Note: the PDK is modified. The flow below ran on ASAP7 with modified .lib files, in which the cells' delays, pin capacitances and power were randomly rescaled. The results are therefore not those of the original ASAP7. The other PDK files (.lef, .gds, wire RC) are unchanged.

`config.mk`:
```
export PLATFORM = asap7
export DESIGN_NAME = lane_tx_scheduler
export DESIGN_NICKNAME = d
export VERILOG_FILES = /design/src/rtl/lane_pkg.sv /design/src/rtl/rr_arbiter.sv /design/src/rtl/lane_tx_scheduler.sv
export SDC_FILE = /design/constraint.sdc
export NUM_CORES = 1
export LEC_CHECK = 0
export ABC_CLOCK_PERIOD_IN_PS = 870
export BUFFER_PORTS_ARGS = -buffer_cell BUFx4_ASAP7_75t_R
export CORE_ASPECT_RATIO = 0.7
export CORE_MARGIN = 3
export CORE_UTILIZATION = 30
export CORNER = TC
export CTS_BUF_LIST = BUFx8_ASAP7_75t_R
export DETAILED_ROUTE_END_ITERATION = 8
export SYNTH_ARGS = -nofsm -noshare
export SYNTH_HDL_FRONTEND = slang
export SYNTH_HIERARCHICAL = 1
export SYNTH_MINIMUM_KEEP_SIZE = 0
export SYNTH_SLANG_ARGS = --single-unit
export TC_NLDM_LIB_FILES = /design/modified/asap7sc7p5t_AO_RVT_TT_nldm_211120.lib /design/modified/asap7sc7p5t_INVBUF_RVT_TT_nldm_220122.lib /design/modified/asap7sc7p5t_OA_RVT_TT_nldm_211120.lib /design/modified/asap7sc7p5t_SIMPLE_RVT_TT_nldm_211120.lib /design/modified/asap7sc7p5t_SEQ_RVT_TT_nldm_220123.lib
```
`constraint.sdc`:
```
# times in ps, capacitances in fF
create_clock -name clock4 -period 870 [get_ports clock4]
set_clock_uncertainty 20 [all_clocks]
set_input_delay 0 -clock clock4 [delete_from_list [all_inputs] [get_ports clock4]]
set_output_delay 0 -clock clock4 [all_outputs]
set_load 2 [all_outputs]
```
`src/rtl/lane_pkg.sv`:
```
// Shared lane definitions: byte width, comma symbol and the scheduler state encoding.
// The serializer and deserializer use this package too.
package lane_pkg;

    localparam int BYTE_W = 8;
    localparam logic [BYTE_W-1:0] COM_SYM = 8'hBC;

    typedef enum logic [1:0] {
        SYNC = 2'd0,
        IDLE = 2'd1,
        BUSY = 2'd2
    } lane_state_t;

endpackage

```
`src/rtl/rr_arbiter.sv`:
```
// Combinational round-robin pick: the first asserted request at or after ptr,
// wrapping modulo N, returned both one-hot and as an index.
module rr_arbiter #(
    parameter int N = 4,
    localparam int IDX_W = (N > 1) ? $clog2(N) : 1
) (
    input  logic [N-1:0]     req,
    input  logic [IDX_W-1:0] ptr,
    output logic [N-1:0]     grant,
    output logic [IDX_W-1:0] idx,
    output logic             found
);

    logic [IDX_W:0]   sum;
    logic [IDX_W-1:0] cand;

    always_comb begin
        // NOTE: every output of a combinational block gets a default first, so no path can infer a latch.
        grant = '0;
        idx   = '0;
        found = 1'b0;
        sum   = '0;
        cand  = '0;
        for (int k = 0; k < N; k++) begin
            sum = {1'b0, ptr} + (IDX_W+1)'(k);
            if (sum >= (IDX_W+1)'(N)) begin
                sum = sum - (IDX_W+1)'(N);
            end
            cand = sum[IDX_W-1:0];
            if (!found && req[cand]) begin
                found       = 1'b1;
                grant[cand] = 1'b1;
                idx         = cand;
            end
        end
    end

endmodule

```
`src/rtl/lane_tx_scheduler.sv`:
```
// Transmit byte scheduler for one lane: keeps packets atomic between requesters,
// emits COM as filler, as post-reset sync and as a periodic forced sync.
module lane_tx_scheduler
    import lane_pkg::*;
#(
    parameter int                NUM_REQ     = 4,
    parameter logic [BYTE_W-1:0] COM_SYM     = lane_pkg::COM_SYM,
    parameter int                SYNC_LEN    = 4,
    parameter int                SYNC_PERIOD = 16,
    parameter int                STALL_MAX   = 8
) (
    input  logic                      clock4,
    input  logic                      reset_L,
    input  logic [NUM_REQ-1:0]        valid_in,
    input  logic [NUM_REQ-1:0]        last_in,
    input  logic [BYTE_W*NUM_REQ-1:0] data_in,
    output logic [NUM_REQ-1:0]        ack_out,
    output logic [BYTE_W-1:0]         data_out,
    output logic                      valid_out,
    output logic                      err_out
);

    localparam int IDX_W   = $clog2(NUM_REQ);
    localparam int SYNC_W  = $clog2(SYNC_LEN + 1);
    localparam int STALL_W = $clog2(STALL_MAX + 1);
    localparam int RUN_W   = $clog2(SYNC_PERIOD + 1);

    lane_state_t        state_q, state_d;
    logic [IDX_W-1:0]   rr_q, rr_d;
    logic [IDX_W-1:0]   owner_q, owner_d;
    logic [SYNC_W-1:0]  sync_q, sync_d;
    logic [STALL_W-1:0] stall_q, stall_d;
    logic [RUN_W-1:0]   run_q;
    logic               bad_q;

    logic [NUM_REQ-1:0] ack;
    logic [IDX_W-1:0]   sel;
    logic [BYTE_W-1:0]  sel_byte;
    logic               abort;
    logic               forced;

    logic [NUM_REQ-1:0] arb_grant;
    logic [IDX_W-1:0]   arb_idx;
    logic               arb_found;

    function automatic logic [IDX_W-1:0] next_idx(input logic [IDX_W-1:0] i);
        return (i == IDX_W'(NUM_REQ - 1)) ? '0 : i + IDX_W'(1);
    endfunction

    rr_arbiter #(.N(NUM_REQ)) u_arb (
        .req   (valid_in),
        .ptr   (rr_q),
        .grant (arb_grant),
        .idx   (arb_idx),
        .found (arb_found)
    );

    // A full run of data bytes freezes the whole scheduler for one COM cycle.
    assign forced   = (run_q == RUN_W'(SYNC_PERIOD));
    assign sel_byte = data_in[BYTE_W*sel +: BYTE_W];
    assign ack_out  = ack;

    always_comb begin
        state_d = state_q;
        rr_d    = rr_q;
        owner_d = owner_q;
        sync_d  = sync_q;
        stall_d = stall_q;
        ack     = '0;
        sel     = owner_q;
        abort   = 1'b0;
        if (reset_L && !forced) begin
            case (state_q)
                SYNC: begin
                    if (sync_q == SYNC_W'(SYNC_LEN - 1)) begin
                        state_d = IDLE;
                    end else begin
                        sync_d = sync_q + SYNC_W'(1);
                    end
                end
                IDLE: begin
                    if (arb_found) begin
                        ack = arb_grant;
                        sel = arb_idx;
                        if (last_in[arb_idx]) begin
                            rr_d = next_idx(arb_idx);
                        end else begin
                            state_d = BUSY;
                            owner_d = arb_idx;
                            stall_d = '0;
                        end
                    end
                end
                BUSY: begin
                    // A returning owner byte wins over an abort in the same cycle.
                    if (valid_in[owner_q]) begin
                        ack[owner_q] = 1'b1;
                        stall_d      = '0;
                        if (last_in[owner_q]) begin
                            state_d = IDLE;
                            rr_d    = next_idx(owner_q);
                        end
                    end else if (stall_q == STALL_W'(STALL_MAX - 1)) begin
                        abort   = 1'b1;
                        stall_d = '0;
                        state_d = IDLE;
                        rr_d    = next_idx(owner_q);
                    end else begin
                        stall_d = stall_q + STALL_W'(1);
                    end
                end
                default: state_d = SYNC;
            endcase
        end
    end

    always_ff @(posedge clock4) begin
        // NOTE: sequential state uses non-blocking assignments so every flop samples pre-edge values.
        if (!reset_L) begin
            state_q   <= SYNC;
            rr_q      <= '0;
            owner_q   <= '0;
            sync_q    <= '0;
            stall_q   <= '0;
            run_q     <= '0;
            bad_q     <= 1'b0;
            data_out  <= COM_SYM;
            valid_out <= 1'b0;
            err_out   <= 1'b0;
        end else begin
            state_q <= state_d;
            rr_q    <= rr_d;
            owner_q <= owner_d;
            sync_q  <= sync_d;
            stall_q <= stall_d;
            if (|ack) begin
                data_out  <= sel_byte;
                valid_out <= 1'b1;
                run_q     <= run_q + RUN_W'(1);
            end else begin
                data_out  <= COM_SYM;
                valid_out <= 1'b0;
                run_q     <= '0;
            end
            // An illegal 0xBC data byte is flagged the cycle after it leaves.
            bad_q   <= (|ack) && (sel_byte == COM_SYM);
            err_out <= abort || bad_q;
        end
    end

endmodule

```
`asap7_excerpts/config.mk`:
```
# Some lines of asap7/config.mk
# A value set with ?= is a default, which the design's own settings replace.
export DONT_USE_CELLS          = *x1p*_ASAP7* *xp*_ASAP7*
export DONT_USE_CELLS          += SDF* ICG*
export MIN_ROUTING_LAYER       ?= M2
export MIN_CLK_ROUTING_LAYER   ?= M4
export MAX_ROUTING_LAYER       ?= M7
```
`asap7_excerpts/tech.lef`:
```
# Some lines of asap7/lef/asap7_tech_1x_201209.lef
LAYER M1
  TYPE ROUTING ;
  DIRECTION VERTICAL ;
  PITCH 0.036 ;
  WIDTH 0.018 ;
END M1
LAYER M2
  TYPE ROUTING ;
  DIRECTION HORIZONTAL ;
  WIDTH 0.018 ;
  PITCH 0.045 0.036 ;
END M2
LAYER M3
  TYPE ROUTING ;
  DIRECTION VERTICAL ;
  PITCH 0.036 ;
  WIDTH 0.018 ;
END M3
LAYER M4
  TYPE ROUTING ;
  DIRECTION HORIZONTAL ;
  PITCH 0.048 ;
  WIDTH 0.024 ;
END M4
LAYER M5
  TYPE ROUTING ;
  DIRECTION VERTICAL ;
  PITCH 0.048 ;
  WIDTH 0.024 ;
END M5
LAYER M6
  TYPE ROUTING ;
  DIRECTION HORIZONTAL ;
  PITCH 0.064 ;
  WIDTH 0.032 ;
END M6
LAYER M7
  TYPE ROUTING ;
  DIRECTION VERTICAL ;
  PITCH 0.064 ;
  WIDTH 0.032 ;
  TYPE ROUTING ;
  DIRECTION VERTICAL ;
END M7
# Some lines of asap7/lef/asap7sc7p5t_28_R_1x_220121a.lef
SITE asap7sc7p5t
  CLASS CORE ;
  SIZE 0.054 BY 0.270 ;
END asap7sc7p5t
```
`asap7_excerpts/setRC.tcl`:
```
# Some lines of asap7/setRC.tcl
# kohm/um and fF/um, for estimates until the routed wires are extracted.
set_layer_rc -layer M2 -resistance 4.62311E-02 -capacitance 1.84542E-01
set_layer_rc -layer M3 -resistance 3.63251E-02 -capacitance 1.53955E-01
set_layer_rc -layer M4 -resistance 2.03083E-02 -capacitance 1.89434E-01
set_layer_rc -layer M5 -resistance 1.93005E-02 -capacitance 1.71593E-01
set_layer_rc -layer M6 -resistance 1.18619E-02 -capacitance 1.76146E-01
set_layer_rc -layer M7 -resistance 1.25311E-02 -capacitance 1.47030E-01
set_wire_rc -signal -resistance 3.23151E-02 -capacitance 1.73323E-01
set_wire_rc -clock -resistance 5.13971E-02 -capacitance 1.44549E-01
```
`asap7_excerpts/modified/cells.lib`:
```
/* modified .lib (not the original values) */
/* Excerpt of the modified library that the flow read. It holds, for a selection of cell families,
   the type with the most instances after synthesis (run 1). It also covers part of the worst setup
   path after layout (run 1). Some of that path's arcs have their delay table, with only the index
   points near the path's slews and loads. Where several tables fit an arc's edges, the slowest sets
   its delay; tables that set no delay on this path are left out. The other tables are samples, cut
   to their first index points. All files have the units and conditions of the first. Other cells,
   attributes and tables are omitted. */
/* /design/modified/asap7sc7p5t_AO_RVT_TT_nldm_211120.lib (modified) */
library (asap7sc7p5t_AO_RVT_TT_nldm_211120) {
  delay_model : table_lookup;
  capacitive_load_unit (1,ff);
  leakage_power_unit : "1pW";
  time_unit : "1ps";
  voltage_unit : "1V";
  nom_voltage : 0.7;
  lu_table_template (delay_template_7x7_x1) {
    variable_1 : input_net_transition;
    variable_2 : total_output_net_capacitance;
  }
  power_lut_template (power_template_7x7_x1) {
    variable_1 : input_transition_time;
    variable_2 : total_output_net_capacitance;
  }
  cell (AO21x1_ASAP7_75t_R) {
    area : 0.08748;
    leakage_power () {
      value : 97.0664;
    }
    pin (Y) {
      direction : output;
      function : "(A1 * A2) + (B)";
      internal_power () {
        related_pin : "B";
        when : "(!A1 * !A2)";
        rise_power (power_template_7x7_x1) {
          index_1 ("5, 10, 20");
          index_2 ("0.72, 1.44, 2.88");
          values ( \
            "0.125329, 0.130356, 0.134472", \
            "0.120171, 0.124914, 0.129181", \
            "0.115117, 0.119114, 0.124498" \
          );
        }
      }
    }
    pin (A1) {
      direction : input;
      capacitance : 0.700592;
    }
    pin (A2) {
      direction : input;
      capacitance : 0.718225;
    }
    pin (B) {
      direction : input;
      capacitance : 0.719129;
    }
  }
  cell (AOI22x1_ASAP7_75t_R) {
    area : 0.1458;
    pin (Y) {
      direction : output;
      function : "(!A1 * !B1) + (!A1 * !B2) + (!A2 * !B1) + (!A2 * !B2)";
      timing () {
        related_pin : "B2";
        timing_sense : negative_unate;
        timing_type : combinational;
        when : "(!A1 * A2 * B1)";
        cell_rise (delay_template_7x7_x1) {
          index_1 ("5, 10, 20, 40");
          index_2 ("5.76, 11.52");
          values ( \
            "21.9881, 37.3747", \
            "22.9678, 38.3706", \
            "24.8019, 40.2451", \
            "28.3852, 43.8322" \
          );
        }
      }
    }
    pin (A1) {
      direction : input;
      capacitance : 1.34977;
    }
    pin (A2) {
      direction : input;
      capacitance : 1.51889;
    }
    pin (B1) {
      direction : input;
      capacitance : 1.23159;
    }
    pin (B2) {
      direction : input;
      capacitance : 1.4129;
    }
  }
}
/* /design/modified/asap7sc7p5t_INVBUF_RVT_TT_nldm_220122.lib (modified) */
library (asap7sc7p5t_INVBUF_RVT_TT_nldm_211120) {
  lu_table_template (delay_template_7x7_x1) {
    variable_1 : input_net_transition;
    variable_2 : total_output_net_capacitance;
  }
  cell (BUFx2_ASAP7_75t_R) {
    area : 0.0729;
    pin (Y) {
      direction : output;
      function : "A";
      timing () {
        related_pin : "A";
        timing_sense : positive_unate;
        timing_type : combinational;
        cell_fall (delay_template_7x7_x1) {
          index_1 ("10, 20");
          index_2 ("1.44, 2.88");
          values ( \
            "13.3018, 15.3283", \
            "15.7306, 17.7006" \
          );
        }
      }
    }
    pin (A) {
      direction : input;
      capacitance : 0.571679;
    }
  }
  cell (BUFx3_ASAP7_75t_R) {
    area : 0.08748;
    leakage_power () {
      value : 151.431;
    }
    pin (Y) {
      direction : output;
      function : "A";
    }
    pin (A) {
      direction : input;
      capacitance : 0.673661;
    }
  }
  cell (INVx1_ASAP7_75t_R) {
    area : 0.04374;
    leakage_power () {
      value : 61.9021;
    }
    pin (Y) {
      direction : output;
      function : "!A";
      timing () {
        related_pin : "A";
        timing_sense : negative_unate;
        timing_type : combinational;
        cell_fall (delay_template_7x7_x1) {
          index_1 ("20, 40, 80, 160");
          index_2 ("0.72, 1.44, 2.88, 5.76");
          values ( \
            "6.67003, 8.82704, 12.1451, 18.28", \
            "8.75754, 11.7629, 16.2249, 23.1323", \
            "11.456, 15.6538, 21.9098, 31.114", \
            "14.8622, 20.6177, 29.2812, 42.0607" \
          );
        }
      }
    }
    pin (A) {
      direction : input;
      capacitance : 0.582732;
    }
  }
}
/* /design/modified/asap7sc7p5t_OA_RVT_TT_nldm_211120.lib (modified) */
library (asap7sc7p5t_OA_RVT_TT_nldm_211120) {
  lu_table_template (delay_template_7x7_x1) {
    variable_1 : input_net_transition;
    variable_2 : total_output_net_capacitance;
  }
  power_lut_template (power_template_7x7_x1) {
    variable_1 : input_transition_time;
    variable_2 : total_output_net_capacitance;
  }
  cell (OA211x2_ASAP7_75t_R) {
    area : 0.11664;
    leakage_power () {
      value : 118.834;
    }
    pin (Y) {
      direction : output;
      function : "(A1 * B * C) + (A2 * B * C)";
      internal_power () {
        related_pin : "C";
        when : "(!A1 * A2 * B)";
        rise_power (power_template_7x7_x1) {
          index_1 ("5, 10");
          index_2 ("1.44, 2.88, 5.76");
          values ( \
            "0.197047, 0.20352, 0.211789", \
            "0.194983, 0.201601, 0.210439" \
          );
        }
      }
    }
    pin (A1) {
      direction : input;
      capacitance : 0.502735;
    }
    pin (A2) {
      direction : input;
      capacitance : 0.532415;
    }
    pin (B) {
      direction : input;
      capacitance : 0.405626;
    }
    pin (C) {
      direction : input;
      capacitance : 0.416588;
    }
  }
  cell (OAI21x1_ASAP7_75t_R) {
    area : 0.11664;
    pin (Y) {
      direction : output;
      function : "(!A1 * !A2) + (!B)";
      timing () {
        related_pin : "B";
        timing_sense : negative_unate;
        timing_type : combinational;
        when : "(!A1 * A2)";
        cell_fall (delay_template_7x7_x1) {
          index_1 ("5, 10");
          index_2 ("0.72, 1.44");
          values ( \
            "7.65152, 9.66726", \
            "9.12833, 11.0507" \
          );
        }
      }
    }
    pin (A1) {
      direction : input;
      capacitance : 1.14577;
    }
    pin (A2) {
      direction : input;
      capacitance : 0.981072;
    }
    pin (B) {
      direction : input;
      capacitance : 1.28821;
    }
  }
}
/* /design/modified/asap7sc7p5t_SIMPLE_RVT_TT_nldm_211120.lib (modified) */
library (asap7sc7p5t_SIMPLE_RVT_TT_nldm_211120) {
  lu_table_template (delay_template_7x7_x1) {
    variable_1 : input_net_transition;
    variable_2 : total_output_net_capacitance;
  }
  cell (AND3x1_ASAP7_75t_R) {
    area : 0.08748;
    leakage_power () {
      value : 88.6688;
    }
    pin (Y) {
      direction : output;
      function : "(A * B * C)";
    }
    pin (A) {
      direction : input;
      capacitance : 0.684116;
    }
    pin (B) {
      direction : input;
      capacitance : 0.641497;
    }
    pin (C) {
      direction : input;
      capacitance : 0.640656;
    }
  }
  cell (AND4x2_ASAP7_75t_R) {
    area : 0.11664;
    pin (Y) {
      direction : output;
      function : "(A * B * C * D)";
      timing () {
        related_pin : "A";
        timing_sense : positive_unate;
        timing_type : combinational;
        cell_fall (delay_template_7x7_x1) {
          index_1 ("10, 20, 40");
          index_2 ("1.44, 2.88");
          values ( \
            "13.5559, 15.752", \
            "16.2017, 18.3543", \
            "20.5267, 22.7876" \
          );
        }
      }
    }
    pin (A) {
      direction : input;
      capacitance : 0.689158;
    }
    pin (B) {
      direction : input;
      capacitance : 0.63934;
    }
    pin (C) {
      direction : input;
      capacitance : 0.636472;
    }
    pin (D) {
      direction : input;
      capacitance : 0.656347;
    }
  }
  cell (NAND2x1_ASAP7_75t_R) {
    area : 0.08748;
    leakage_power () {
      value : 104.008;
    }
    pin (Y) {
      direction : output;
      function : "(!A) + (!B)";
      timing () {
        related_pin : "B";
        timing_sense : negative_unate;
        timing_type : combinational;
        cell_rise (delay_template_7x7_x1) {
          index_1 ("5, 10, 20, 40");
          index_2 ("0.72, 1.44, 2.88, 5.76, 11.52, 23.04, 46.08");
          values ( \
            "5.13559, 7.00439, 10.5799, 17.5832, 31.4747, 59.1897, 114.587", \
            "6.19882, 8.03285, 11.6158, 18.6612, 32.5689, 60.2707, 115.677", \
            "8.11812, 10.2357, 13.8174, 20.8317, 34.8229, 62.5061, 117.883", \
            "10.8433, 13.7325, 18.2306, 25.5079, 39.4071, 67.2659, 122.423" \
          );
        }
      }
    }
    pin (A) {
      direction : input;
      capacitance : 1.109;
    }
    pin (B) {
      direction : input;
      capacitance : 1.10917;
    }
  }
  cell (NOR2x1_ASAP7_75t_R) {
    area : 0.08748;
    leakage_power () {
      value : 67.2915;
    }
    pin (Y) {
      direction : output;
      function : "(!A * !B)";
      timing () {
        related_pin : "A";
        timing_sense : negative_unate;
        timing_type : combinational;
        cell_rise (delay_template_7x7_x1) {
          index_1 ("5, 10, 20");
          index_2 ("0.72, 1.44, 2.88");
          values ( \
            "8.73638, 11.3774, 16.5801", \
            "10.1517, 12.8136, 18.0434", \
            "12.3989, 15.3609, 20.6188" \
          );
        }
      }
    }
    pin (A) {
      direction : input;
      capacitance : 0.981333;
    }
    pin (B) {
      direction : input;
      capacitance : 0.996836;
    }
  }
  cell (OR3x1_ASAP7_75t_R) {
    area : 0.08748;
    leakage_power () {
      value : 79.0292;
    }
    pin (Y) {
      direction : output;
      function : "(A) + (B) + (C)";
      timing () {
        related_pin : "A";
        timing_sense : positive_unate;
        timing_type : combinational;
        cell_rise (delay_template_7x7_x1) {
          index_1 ("5, 10");
          index_2 ("0.72, 1.44");
          values ( \
            "10.1116, 12.4374", \
            "11.3851, 13.7065" \
          );
        }
      }
    }
    pin (A) {
      direction : input;
      capacitance : 0.609254;
    }
    pin (B) {
      direction : input;
      capacitance : 0.569654;
    }
    pin (C) {
      direction : input;
      capacitance : 0.569948;
    }
  }
  cell (XNOR2x2_ASAP7_75t_R) {
    area : 0.16038;
    leakage_power () {
      value : 165.576;
    }
    pin (Y) {
      direction : output;
      function : "(A * B) + (!A * !B)";
      timing () {
        related_pin : "A";
        timing_sense : positive_unate;
        timing_type : combinational;
        when : "B";
        cell_rise (delay_template_7x7_x1) {
          index_1 ("5, 10");
          index_2 ("1.44, 2.88, 5.76");
          values ( \
            "24.5785, 28.7265, 35.8499", \
            "25.8744, 30.0219, 37.1467" \
          );
        }
      }
    }
    pin (A) {
      direction : input;
      capacitance : 1.06992;
    }
    pin (B) {
      direction : input;
      capacitance : 1.03438;
    }
  }
}
/* /design/modified/asap7sc7p5t_SEQ_RVT_TT_nldm_220123.lib (modified) */
library (asap7sc7p5t_SEQ_RVT_TT_nldm_220123) {
  lu_table_template (delay_template_7x7) {
    variable_1 : input_net_transition;
    variable_2 : total_output_net_capacitance;
  }
  power_lut_template (passive_power_template_7x1) {
    variable_1 : input_transition_time;
  }
  cell (DFFHQNx1_ASAP7_75t_R) {
    area : 0.2916;
    leakage_power () {
      value : 266.495;
    }
    pin (QN) {
      direction : output;
      function : "IQN";
      timing () {
        related_pin : "CLK";
        timing_sense : non_unate;
        timing_type : rising_edge;
        cell_fall (delay_template_7x7) {
          index_1 ("10, 20");
          index_2 ("0.72, 1.44");
          values ( \
            "32.052, 35.6092", \
            "34.2766, 37.8348" \
          );
        }
      }
    }
    pin (CLK) {
      direction : input;
      capacitance : 0.545946;
      internal_power () {
        when : "(!D * !QN)";
        fall_power (passive_power_template_7x1) {
          index_1 ("5, 10");
          values ( \
            "0.378732, 0.376467" \
          );
        }
      }
    }
    pin (D) {
      direction : input;
      capacitance : 0.642645;
    }
    ff (IQN,IQNN) {
      clocked_on : "CLK";
      next_state : "!D";
    }
  }
}
```
Results with the modified .lib:
==> Word-level counts from Yosys, hierarchy flattened <==
Cells that the tools add are included.
{ "classes": {"magnitude_cmp": 15, "eq_ne": 14, "bitwise": 5, "add_sub_neg": 12, "n_shift": 1, "n_mux": 72, "reduce_logical": 24} }
{ "ops": {"columns": ["cell", "n"], "rows": [
  ["2-bit 2-to-1 mux", 24],
  ["4-bit 2-to-1 mux", 11],
  ["32-bit by 6-bit indexed part select with 8-bit output", 1],
  ["1-bit 2-to-1 mux", 21],
  ["2-bit by 3-bit < comparator with 1-bit output (second input constant)", 6],
  ["4-bit case mux with 2 select lines", 2],
  ["1-bit binary-select mux with 2-bit select", 7],
  ["4-bit OR", 3],
  ["6-bit AND reduction", 2],
  ["1-bit demux with 2-bit select", 5],
  ["2-bit by 1-bit greater-or-equal comparator with 1-bit output (second input constant)", 5],
  ["1-bit logical AND", 10],
  ["3-bit greater-or-equal comparator (second input constant)", 3],
  ["8-bit equality test (second input constant)", 1],
  ["2-bit inequality test (second input constant)", 4],
  ["4-bit AND reduction", 2],
  ["2-bit by 1-bit subtractor with 2-bit output (second input constant)", 4],
  ["2-bit by 2-bit adder with 3-bit output (second input constant)", 2],
  ["2-bit equality test (second input constant)", 3],
  ["3-bit inequality test (second input constant)", 2],
  ["2-bit case mux with 3 select lines", 1],
  ["5-bit by 1-bit adder with 5-bit output (second input constant)", 1],
  ["5-bit equality test (second input constant)", 1],
  ["2-bit by 1-bit adder with 2-bit output (second input constant)", 2],
  ["16 further kinds", 20]
]} }
{ "word_totals": {"reg_bits": 29, "inputBits": 42, "out_inout_bits": 14} }

==> Depth between registers and ports, before layout <==
Gate-level depths: netlist (run 1).
{ "depth": {"depth_word": 20, "ltp_mapped": 14, "ltp_nobuf": 11} }

==> Cells and area by module <==
The synthesis (run 1) kept the hierarchy.
{ "modules_own_cells": {"columns": ["module", "instances", "area_each_um2", "cells_per_inst"], "rows": [
  ["lane_tx_scheduler", 1, 30.793, 259],
  ["rr_arbiter", 1, 3.412, 30]
]} }

==> Worst setup path before layout (run 1) <==
Ideal clock, no wire load.
{ "synth_path": {"path_type": "reg2reg", "startpoint": "reg rr_q[0]", "endpoint": "reg stall_q[3]", "stages_incl_launch_ff": 14, "arrival_ps": 259.7, "path_buffers": 2, "synth_period_minus_slack_ps": 292.1, "t_required_ps": 837.6, "path_slack_ps": 577.9, "cell_sequence": "DFFHQNx1 -> INVx1 -> INVx2 -> AO221x2 -> AOI22x1 -> BUFx3 -> NAND2x1 -> OA211x2 -> OR3x1 -> OA211x2 -> BUFx3 -> INVx1 -> AO21x1 -> AND3x1"} }
{ "synth_between": {"elab_chain_cells": 18, "word_cells_on_any_way": 42, "classes_between": "add/sub: 7; order compare: 4; eq/ne: 2; mux: 22; reduce/logical: 7"} }
{ "synth_rtl": {"columns": ["item", "line_no", "text"], "rows": [
  ["start: declaration", "lane_tx_scheduler.sv:29", "logic [IDX_W-1:0] rr_q, rr_d;"],
  ["start signal: assignment", "lane_tx_scheduler.sv:132", "rr_q <= rr_d;"],
  ["branches (longest 13 deep; another with 2-bit by 1-bit adder with 3-bit output)", null, null],
  ["2-bit 2-to-1 mux (*)", "rr_arbiter.sv:30", "if (!found && req[cand]) begin"],
  ["named net arb_idx[0]", "lane_tx_scheduler.sv:43", "logic [IDX_W-1:0] arb_idx;"],
  ["1-bit binary-select mux with 2-bit select (*)", "lane_tx_scheduler.sv:85", "if (last_in[arb_idx]) begin"],
  ["1-bit 2-to-1 mux (implied by the code) (*)", "lane_tx_scheduler.sv:85", null],
  ["2-bit inequality test (no line) (*)", null, null],
  ["4-bit AND reduction (no line) (*)", null, null],
  ["end signal: assignment", "lane_tx_scheduler.sv:135", "stall_q <= stall_d;"],
  ["end: declaration", "lane_tx_scheduler.sv:32", "logic [STALL_W-1:0] stall_q, stall_d;"]
]} }
Mark *: on every way through the listed nets, which the timed path passes. The select of a mux whose other input is x is not followed.
A chain may end at the register's enable or synchronous reset.

==> Worst setup path after layout (run 1) <==
{ "layout_path": {"startpoint": "reg rr_q[1]", "endpoint": "reg data_out[3]"} }
{ "layout_between": {"word_cells_on_any_way": 73, "classes_between": "add/sub: 7; order compare: 12; shift: 1; mux: 38; bitwise: 3; reduce/logical: 12"} }
{ "layout_rtl": {"columns": ["item", "line_no", "text"], "rows": [
  ["branches (longest 13 deep; another with 2-bit by 1-bit adder with 3-bit output)", null, null],
  ["2-bit 2-to-1 mux (*)", "rr_arbiter.sv:30", null],
  ["named net arb_idx[0]", "lane_tx_scheduler.sv:43", null],
  ["2-bit 2-to-1 mux (*)", "lane_tx_scheduler.sv:82", "if (arb_found) begin"],
  ["2-bit 2-to-1 mux (*)", "lane_tx_scheduler.sv:73", "case (state_q)"],
  ["2-bit 2-to-1 mux (*)", "lane_tx_scheduler.sv:72", "if (reset_L && !forced) begin"],
  ["32-bit by 6-bit indexed part select with 8-bit output (*)", "lane_tx_scheduler.sv:60", "assign sel_byte = data_in[BYTE_W*sel +: BYTE_W];"],
  ["end signal: assignment", "lane_tx_scheduler.sv:137", "data_out <= sel_byte;"],
  ["end: declaration", "lane_tx_scheduler.sv:18", "output logic [BYTE_W-1:0] data_out,"]
]} }
Marked as above.

==> The excerpt's cells in the synthesized netlist (run 1) <==
{ "synth_cells_by_type": {"columns": ["cell", "n", "area_um2"], "rows": [
  ["INVx1", 43, 1.881],
  ["DFFHQNx1", 29, 8.456],
  ["AO21x1", 22, 1.925],
  ["AND3x1", 21, 1.837],
  ["OA211x2", 20, 2.333],
  ["NAND2x1", 20, 1.750],
  ["OAI21x1", 8, 0.933],
  ["BUFx3", 7, 0.612],
  ["OR3x1", 6, 0.525],
  ["NOR2x1", 5, 0.437],
  ["XNOR2x2", 4, 0.642],
  ["BUFx2", 3, 0.219],
  ["AOI22x1", 2, 0.292],
  ["AND4x2", 2, 0.233],
  ["other types (28)", 97, 12.131],
  ["total", 289, 34.205]
]} }

==> Cell delays on the worst setup path of the routed design (run 1) <==
Loads are pin plus wire capacitance. Wire resistance can move a delay away from a plain table lookup.
{ "layout_path_start": {"path_type": "reg2reg", "launch_clk_at_ps": 30.6} }
{ "layout_path_arcs": {"columns": ["cell", "arc", "edges", "wire_delay_in_ps", "input_slew_ps", "output_load_fF", "arc_delay_ps"], "rows": [
  ["DFFHQNx1", "CLK->QN", "rise->fall", 0.0, 10.2, 0.63, 31.6],
  ["INVx1", "A->Y", "fall->rise", 0.0, 11.9, 12.26, 35.3],
  ["INVx6", "A->Y", "rise->fall", 2.2, 77.1, 6.08, 12.4],
  ["AO221x2", "C->Y", "fall->fall", 0.5, 15.3, 1.60, 26.8],
  ["AOI22x1", "B2->Y", "fall->rise", 0.2, 10.4, 6.95, 25.5],
  ["INVx1", "A->Y", "rise->fall", 1.7, 50.0, 2.06, 14.8],
  ["AND4x2", "A->Y", "fall->fall", 0.2, 17.3, 1.14, 15.0],
  ["AO211x2", "B->Y", "fall->fall", 0.1, 6.9, 11.44, 28.9],
  ["NAND2x1", "B->Y", "fall->rise", 1.3, 33.1, 13.98, 42.6],
  ["AO211x2", "B->Y", "rise->rise", 3.0, 84.6, 1.29, 30.7],
  ["BUFx2", "A->Y", "rise->rise", 0.1, 9.3, 1.37, 12.2],
  ["OAI21x1", "B->Y", "rise->fall", 0.1, 6.8, 0.68, 8.1],
  ["BUFx2", "A->Y", "fall->fall", 0.0, 12.9, 1.35, 13.8],
  ["NAND2x1", "B->Y", "fall->rise", 0.2, 6.2, 0.63, 5.2],
  ["BUFx2", "A->Y", "rise->rise", 0.0, 17.8, 0.78, 13.2]
]} }
{ "layout_capture": {"arrival_ps": 356.2, "t_required_ps": 873.9, "path_slack_ps": 517.6} }

Results with the modified .lib:
==> results.yml, run 1 <==
critical_path:
  arrival_ps: 356
  crit_path_max_fanout: 15
  slowest_stage: "NAND2x1"
  reg2regPathDepth: 14
  max_stage_delay_ps: 43
  cp_top_family: "compound AO/OA/AOI/OAI gates"
  worst-path-buf-inv: 6
  crit_type: "flip-flop to flip-flop"
  cp-end-kind: "flip-flop"
  crit_cells: 14
  crit_chain: "INVx1, INVx6, AO221x2, AOI22x1, INVx1, AND4x2, AO211x2, NAND2x1, AO211x2, BUFx2, OAI21x1, BUFx2, NAND2x1, BUFx2"
  cp.required_ps: 874
  worstSetupStartpointType: "flip-flop"
  cp_common_cell: "BUFx2"
synth:
  syn_avg_cell_area_um2: 0.118
  synth-seq-cells: 29
  yosysWarnings: 33
  synth_cell_type_count: 42
  seq_area_frac_synth: 0.247
  syn-num-nets: 331
  syn_area_um2: 34.2
  synthCells: 289
flow_run:
  maxCapViolations: 0
cts:
  cts_inserted_buffers: 5
  cts_num_sinks: 29
  cts-root-buf: "BUFx8"
  clockBufferDepth: 2
  clk_latency_ps: 32
  path_clk_slew_ps: 10
  htree_levels: 2
  cts_tree: "done"
  cts_resized: 0
cells_and_area:
  area_growth_pct: 24.5
  post-route-util: 0.388
  nFillCells: 551
  diodes: 0
  drive_above_1_share: 0.485
  final_net_count: 401
  final_area_um2: 42.6
routing:
  viasPerCell: 6.65
  drt-pass1-iter-count: 4
  route.detailed.drc: 0
  wl_per_cell_um: 2.08
  num_vias: 2815
  drt_iter0_drc: 77
  wirelength_um: 879
  ant_nets: 0
grt:
  grt-ovfl-total: 0
  grt_first_pass_wirelength_um: 1330
  grt_pass1_vias: 2636
  grt_max_degree: 16
  track_usage: 0.0371
sta:
  hold_ws_ps: 0.911
  grt_setup_unrepaired: "false"
  period_minus_slack_ps: 352
  min_period_over_period: 0.405
  hold_viol_final: 0
  tns_ps: 0
  tightest_slew_ps: 111
  final-max-slew-violation-count: 0
  clock.fmax_mhz: 2840
  setup_viol: 0
  relSlewSlack: 0.653
power:
  power_w: 0.0000814
  leakage_nw: 36.7
  ir_drop_mv: 0.708
  cellPowerDensity_mw_per_mm2: 1910
run_status:
  status: "finished clean"
die:
  die_y_um: 14.9
  dieWidth_um: 18.8
  core-area_um2: 110
  initial_utilization: 0.312
  ios: 56
  std_cell_rows: 32
  die_area_um2: 280
placed_design:
  detailed_place_hpwl_um: 699
  postPlaceCellArea_um2: 39.7
  place.port_buffers: 55
  gp_congestion: 0.539
worst_hold_path:
  min_path_cells: 3
  hold_path.class: "input port to flip-flop"
==> registers in the layout, summed over array words and instances, names as in the netlist <==
| signal | flops |
|---|---|
| run_q | 5 |
| bad_q | 1 |
| data_out | 8 |
| err_out | 1 |
| valid_out | 1 |
| rr_q | 2 |
| stall_q | 4 |
| sync_q | 3 |
| owner_q | 2 |
| state_q | 2 |
==> metal layers <==
metal  global-route usage  wire, µm  vias to the layer above
M7                      0         0                        -
M6                      0         0                        0
M5                 0.0215        80                        0
M4                 0.0211       100                       47
M3                 0.0562       337                      170
M2                 0.0858       361                     1450
M1                      -         -                     1148
==> cells by family after synthesis <==
logic type | after synthesis | share of synthesized area
buffers and inverters | 66 | 0.127
flip-flops | 29 | 0.247
AND/OR/NAND/NOR | 92 | 0.254
XOR/XNOR | 6 | 0.0281
AO/OA/AOI/OAI | 96 | 0.344
==> power by group <==
part | switching (W) | internal (W) | total (W)
registers | 0.000000585 | 0.0000270 | 0.0000276
clock network | 0.0000173 | 0.0000147 | 0.0000320
logic | 0.0000100 | 0.0000118 | 0.0000218
total | 0.0000279 | 0.0000535 | 0.0000814
==> path summary, 6_finish.rpt <==
check,startpoint,endpoint,slack [ps]
min,data_in[14],data_out[6],0.9
max,rr_q[1],data_out[3],518
max reg2reg,rr_q[1],data_out[3],518
min reg2reg,stall_q[3],stall_q[3],21
==> repair_timing <==
item / 4_1_cts / 5_1_grt
endpoints found under the hold margin: 23 / 0
setup buffers: 0 / 0
hold buffers: 25 / 0
endpoints found under the setup margin: 0 / 0
==> synth_stat cells (all sizes together) <==
cell type  count  area, µm²
OR2            2      0.204
AO32           3      0.350
AND4          12       1.25
AO22           1      0.131
AND3          22       1.94
NAND3          1      0.160
NAND2         21       1.90
OA21          13       1.33
OA211         20       2.33
AOI22          2      0.292
AO221          5      0.802
AND5           1      0.292
NOR2           5      0.437
OR3            6      0.525
XOR2           2      0.321
AND2          19       1.66
DFFHQN        29       8.46
AOI21          8      0.933
BUF           17       1.97
AO211          7       1.63
OAI22          1      0.146
AOI211         3      0.525
XNOR2          4      0.642
OA31           1      0.219
INV           49       2.38
AO21          24       2.13
OAI21          8      0.933
OR4            3      0.321
==> stage by stage <==
stage               setup slack [ps]  cells
floorplan                        578    289
global placement                 525    391
detailed placement               521    391
CTS                              524    423
global route                     507    423
finish                           518    423
==> tightest hold or removal path, stage by stage <==
cell and delay, ps:
BUFx4 13, AO221x2 17, OA211x2 20
==> area by class of cell <==
type                            count  area (µm²)  share of cell area
Sequential cell                    29        8.46               0.199
Tap cell                           64        1.87              0.0438
Clock buffer                        5       0.875              0.0205
Clock inverter                      2       0.160             0.00377
Inverter                           49        2.38              0.0558
Timing Repair Buffer               80        7.44               0.175
Multi-Input combinational cell    194        21.4               0.503
==> cell usage in the layout, fill, tap and decap left out, types with 3 or more instances in the layout <==
master	count
AND2x2	19
AND3x1	21
AND4x1	10
AO211x2	7
AO21x1	22
AO221x2	5
AO32x1	3
AOI211x1	3
AOI21x1	8
BUFx2	25
BUFx4	55
BUFx8	5
DFFHQNx1	29
INVx1	43
NAND2x1	20
NOR2x1	5
OA211x2	20
OA21x2	13
OAI21x1	8
OR3x1	6
XNOR2x2	4
(Power assumes the default switching activity.)
==> run 2, diff against run 1 <==
--- a/config.mk
+++ b/config.mk
@@ -5,7 +5,8 @@
 export SDC_FILE = /design/constraint.sdc
 export NUM_CORES = 1
 export LEC_CHECK = 0
-export ABC_CLOCK_PERIOD_IN_PS = 870
+export ABC_AREA = 1
+export ABC_CLOCK_PERIOD_IN_PS = 300
 export BUFFER_PORTS_ARGS = -buffer_cell BUFx4_ASAP7_75t_R
 export CORE_ASPECT_RATIO = 0.7
 export CORE_MARGIN = 3
==> constraint.sdc (replaced) <==
# times in ps, capacitances in fF
create_clock -name clock4 -period 300 [get_ports clock4]
set_clock_uncertainty 20 [all_clocks]
set_input_delay 0 -clock clock4 [delete_from_list [all_inputs] [get_ports clock4]]
set_output_delay 0 -clock clock4 [all_outputs]
set_load 2 [all_outputs]
Results with the modified .lib:
==> run 2 against run 1 <==
Against the previous run:
- the flow now finishes with violations (negative hold slack)
- sequential power rose to 2.9 times the previous value
- die area rose by 14%
- combinational power rose to 4.0 times the previous value
- area after synthesis rose by 23%
- cell count rose by 35%
- utilization rose by 4.6 points
- highest routed layer unchanged
==> results.yml, run 2 <==
synth:
  synthCells: 374
  synth_top_area_share: 0.201
  synth_area_leaders: "DFFHQNx1, NAND2x1, NAND3x1"
  yosysWarnings: 33
  synth_cell_type_count: 31
  synth-seq-cells: 29
  syn-num-nets: 416
  async_flop_share: 0
  synth_area_leader_cell: "DFFHQNx1"
  synth_flop_cell: "DFFHQNx1"
  seq_area_frac_synth: 0.201
  synth_most_common_cell: "NAND2x1"
  syn_avg_cell_area_um2: 0.112
  syn_area_um2: 42.0
  synthTopCellsByCount: "NAND2x1, INVx1, NAND3x1"
routing:
  drt-pass1-iter-count: 4
  num_vias: 3326
  drt_iter0_drc: 28
  ant_nets: 0
  wl_per_cell_um: 1.79
  viasPerCell: 5.80
  wirelength_um: 1020
  route.detailed.drc: 0
sta:
  min_period_over_period: 0.990
  setup_viol: 0
  hold_ws_ps: -0.833
  hold_viol_final: 1
  clock.fmax_mhz: 3370
  period_minus_slack_ps: 297
  tns_ps: 0
  final-max-slew-violation-count: 0
  relSlewSlack: 0.752
  tightest_slew_ps: 79.4
  grt_setup_unrepaired: "true"
placed_design:
  place_inst: 519
  gp_congestion: 0.528
  postPlaceCellArea_um2: 51.5
  detailed_place_hpwl_um: 828
  place.port_buffers: 55
grt:
  grt_max_degree: 18
  grt_pass1_vias: 3151
  grtUsagem4: 0.0235
  grt_use_m2: 0.0815
  grt_util_m3: 0.0653
  grt-ovfl-total: 0
  busiest_layer: "M2"
  grt_first_pass_wirelength_um: 1570
  track_usage: 0.0378
power:
  clkPwrFrac: 0.354
  cellPowerDensity_mw_per_mm2: 4430
  seq_power_share: 0.309
  leakage_nw: 54.8
  pwr-share-comb: 0.337
  ir_drop_mv: 1.84
  p_int_w: 0.000157
  switchingPower_w: 0.0000996
  switching_share: 0.389
die:
  die_y_um: 15.9
  initial_utilization: 0.315
  die_area_um2: 320
  dieWidth_um: 20.1
  core-area_um2: 133
  ios: 56
  std_cell_rows: 35
critical_path:
  cp.required_ps: 302
  crit_chain: "INVx2, BUFx6f, NAND2x2, NAND2x2, NAND2x2, AOI21x1, BUFx3, NAND2x2, NAND3x2, INVx3, NAND2x1, NAND2x1, NAND2x2, BUFx12f, AO21x1, NAND3x1, NAND2x1, NAND2x1, INVx2, NAND2x2, NOR2x2"
  max_stage_delay_ps: 34
  arrival_ps: 299
  worstSetupStartpointType: "flip-flop"
  crit_type: "flip-flop to flip-flop"
  crit_path_max_fanout: 9
  slowest_stage: "DFFHQNx1"
  worst-path-buf-inv: 6
  cp_top_family: "simple AND/OR/NAND/NOR gates"
  cp-end-kind: "flip-flop"
  cp_common_cell: "NAND2x2"
cells_and_area:
  final_common_cell: "NAND2x1"
  area_growth_pct: 37.9
  final_area_um2: 57.9
  final_net_count: 544
  stdcell_count: 573
  largest_registers: "data_out: 8 flops, run_q: 5 flops, stall_q: 4 flops"
  diodes: 0
  final_cell_mix: "NAND2x1, INVx1, BUFx4, NAND3x1, BUFx3"
  largest_reg_flops: 8
  drive_above_1_share: 0.427
  regMostFlops: "data_out"
cts:
  clk_latency_ps: 31
  clockBufferDepth: 2
  cts_inserted_buffers: 5
  htree_levels: 2
  cts_tree: "done"
  path_clk_slew_ps: 9
  cts_num_sinks: 29
  cts-root-buf: "BUFx8"
flow_run:
  maxCapViolations: 0
worst_hold_path:
  hold_path.class: "input port to flip-flop"
run_status:
  status: "complete, but fails checks"
  failed_checks: "negative hold slack"
-- run 2: final cells by class --
| class | count | area (µm²) |
|---|---|---|
| clock buffers | 5 | 0.875 |
| clock inverters | 3 | 0.190 |
| fillers | 658 | 75.3 |
| inverters | 76 | 3.79 |
| multi-input cells | 263 | 30.3 |
| flip-flops and latches | 29 | 8.46 |
| well taps | 70 | 2.04 |
| repair buffers | 127 | 12.2 |
-- run 2: kinds of logic after synthesis --
kind of cell	synth area share
compound gates	0.157
xor+xnor	0.00764
buf+inv	0.112
flops	0.201
simple gates	0.522
-- run 2: metal layers --
layer	wire, µm	part of all wire
M2	382	0.37
M3	442	0.43
M4	133	0.13
M5	66	0.064
M6	0	0
M7	0	0
-- run 2: path summary, 6_finish.rpt --
| path | startpoint | to | slack, ps | cells after the start |
|---|---|---|---|---|
| setup / recovery | rr_q[0] | bad_q | 3 | 21 |
| hold / removal | data_in[16] | bad_q | -0.8 | 8 |
| setup reg to reg | rr_q[0] | bad_q | 3 | 21 |
| hold reg to reg | bad_q | err_out | 12 | 1 |
-- run 2: power by group through the flow --
stage	registers, W	clock network, W	logic [W]
after floorplan	0.0000807	0	0.0000530
after global placement	0.0000809	0	0.0000757
after detailed placement	0.0000809	0	0.0000763
after CTS	0.0000793	0.0000919	0.0000809
after global routing	0.0000793	0.0000965	0.0000909
final	0.0000793	0.0000906	0.0000864
-- run 2: per-stage QoR --
stage | util | setup slack [ps] | total power [W]
CTS | 0.408 | 1.58 | 0.000252
global route | 0.435 | -6.95 | 0.000267
finish | 0.435 | 2.98 | 0.000256
floorplan | - | -12.5 | 0.000134
global placement | 0.386 | 3.90 | 0.000157
detailed placement | 0.386 | -0.855 | 0.000157
-- run 2: what timing repair did --
item,4_1_cts,5_1_grt
resized for setup,0,26
setup endpoints to repair,0,12
setup buffers,0,19
endpoints found under the hold margin,21,0
hold buffers,25,0
-- run 2: worst min-delay path, delay by kind of cell --
family	cells	cell delay, ps
simple gates	6	40
buf+inv	2	18
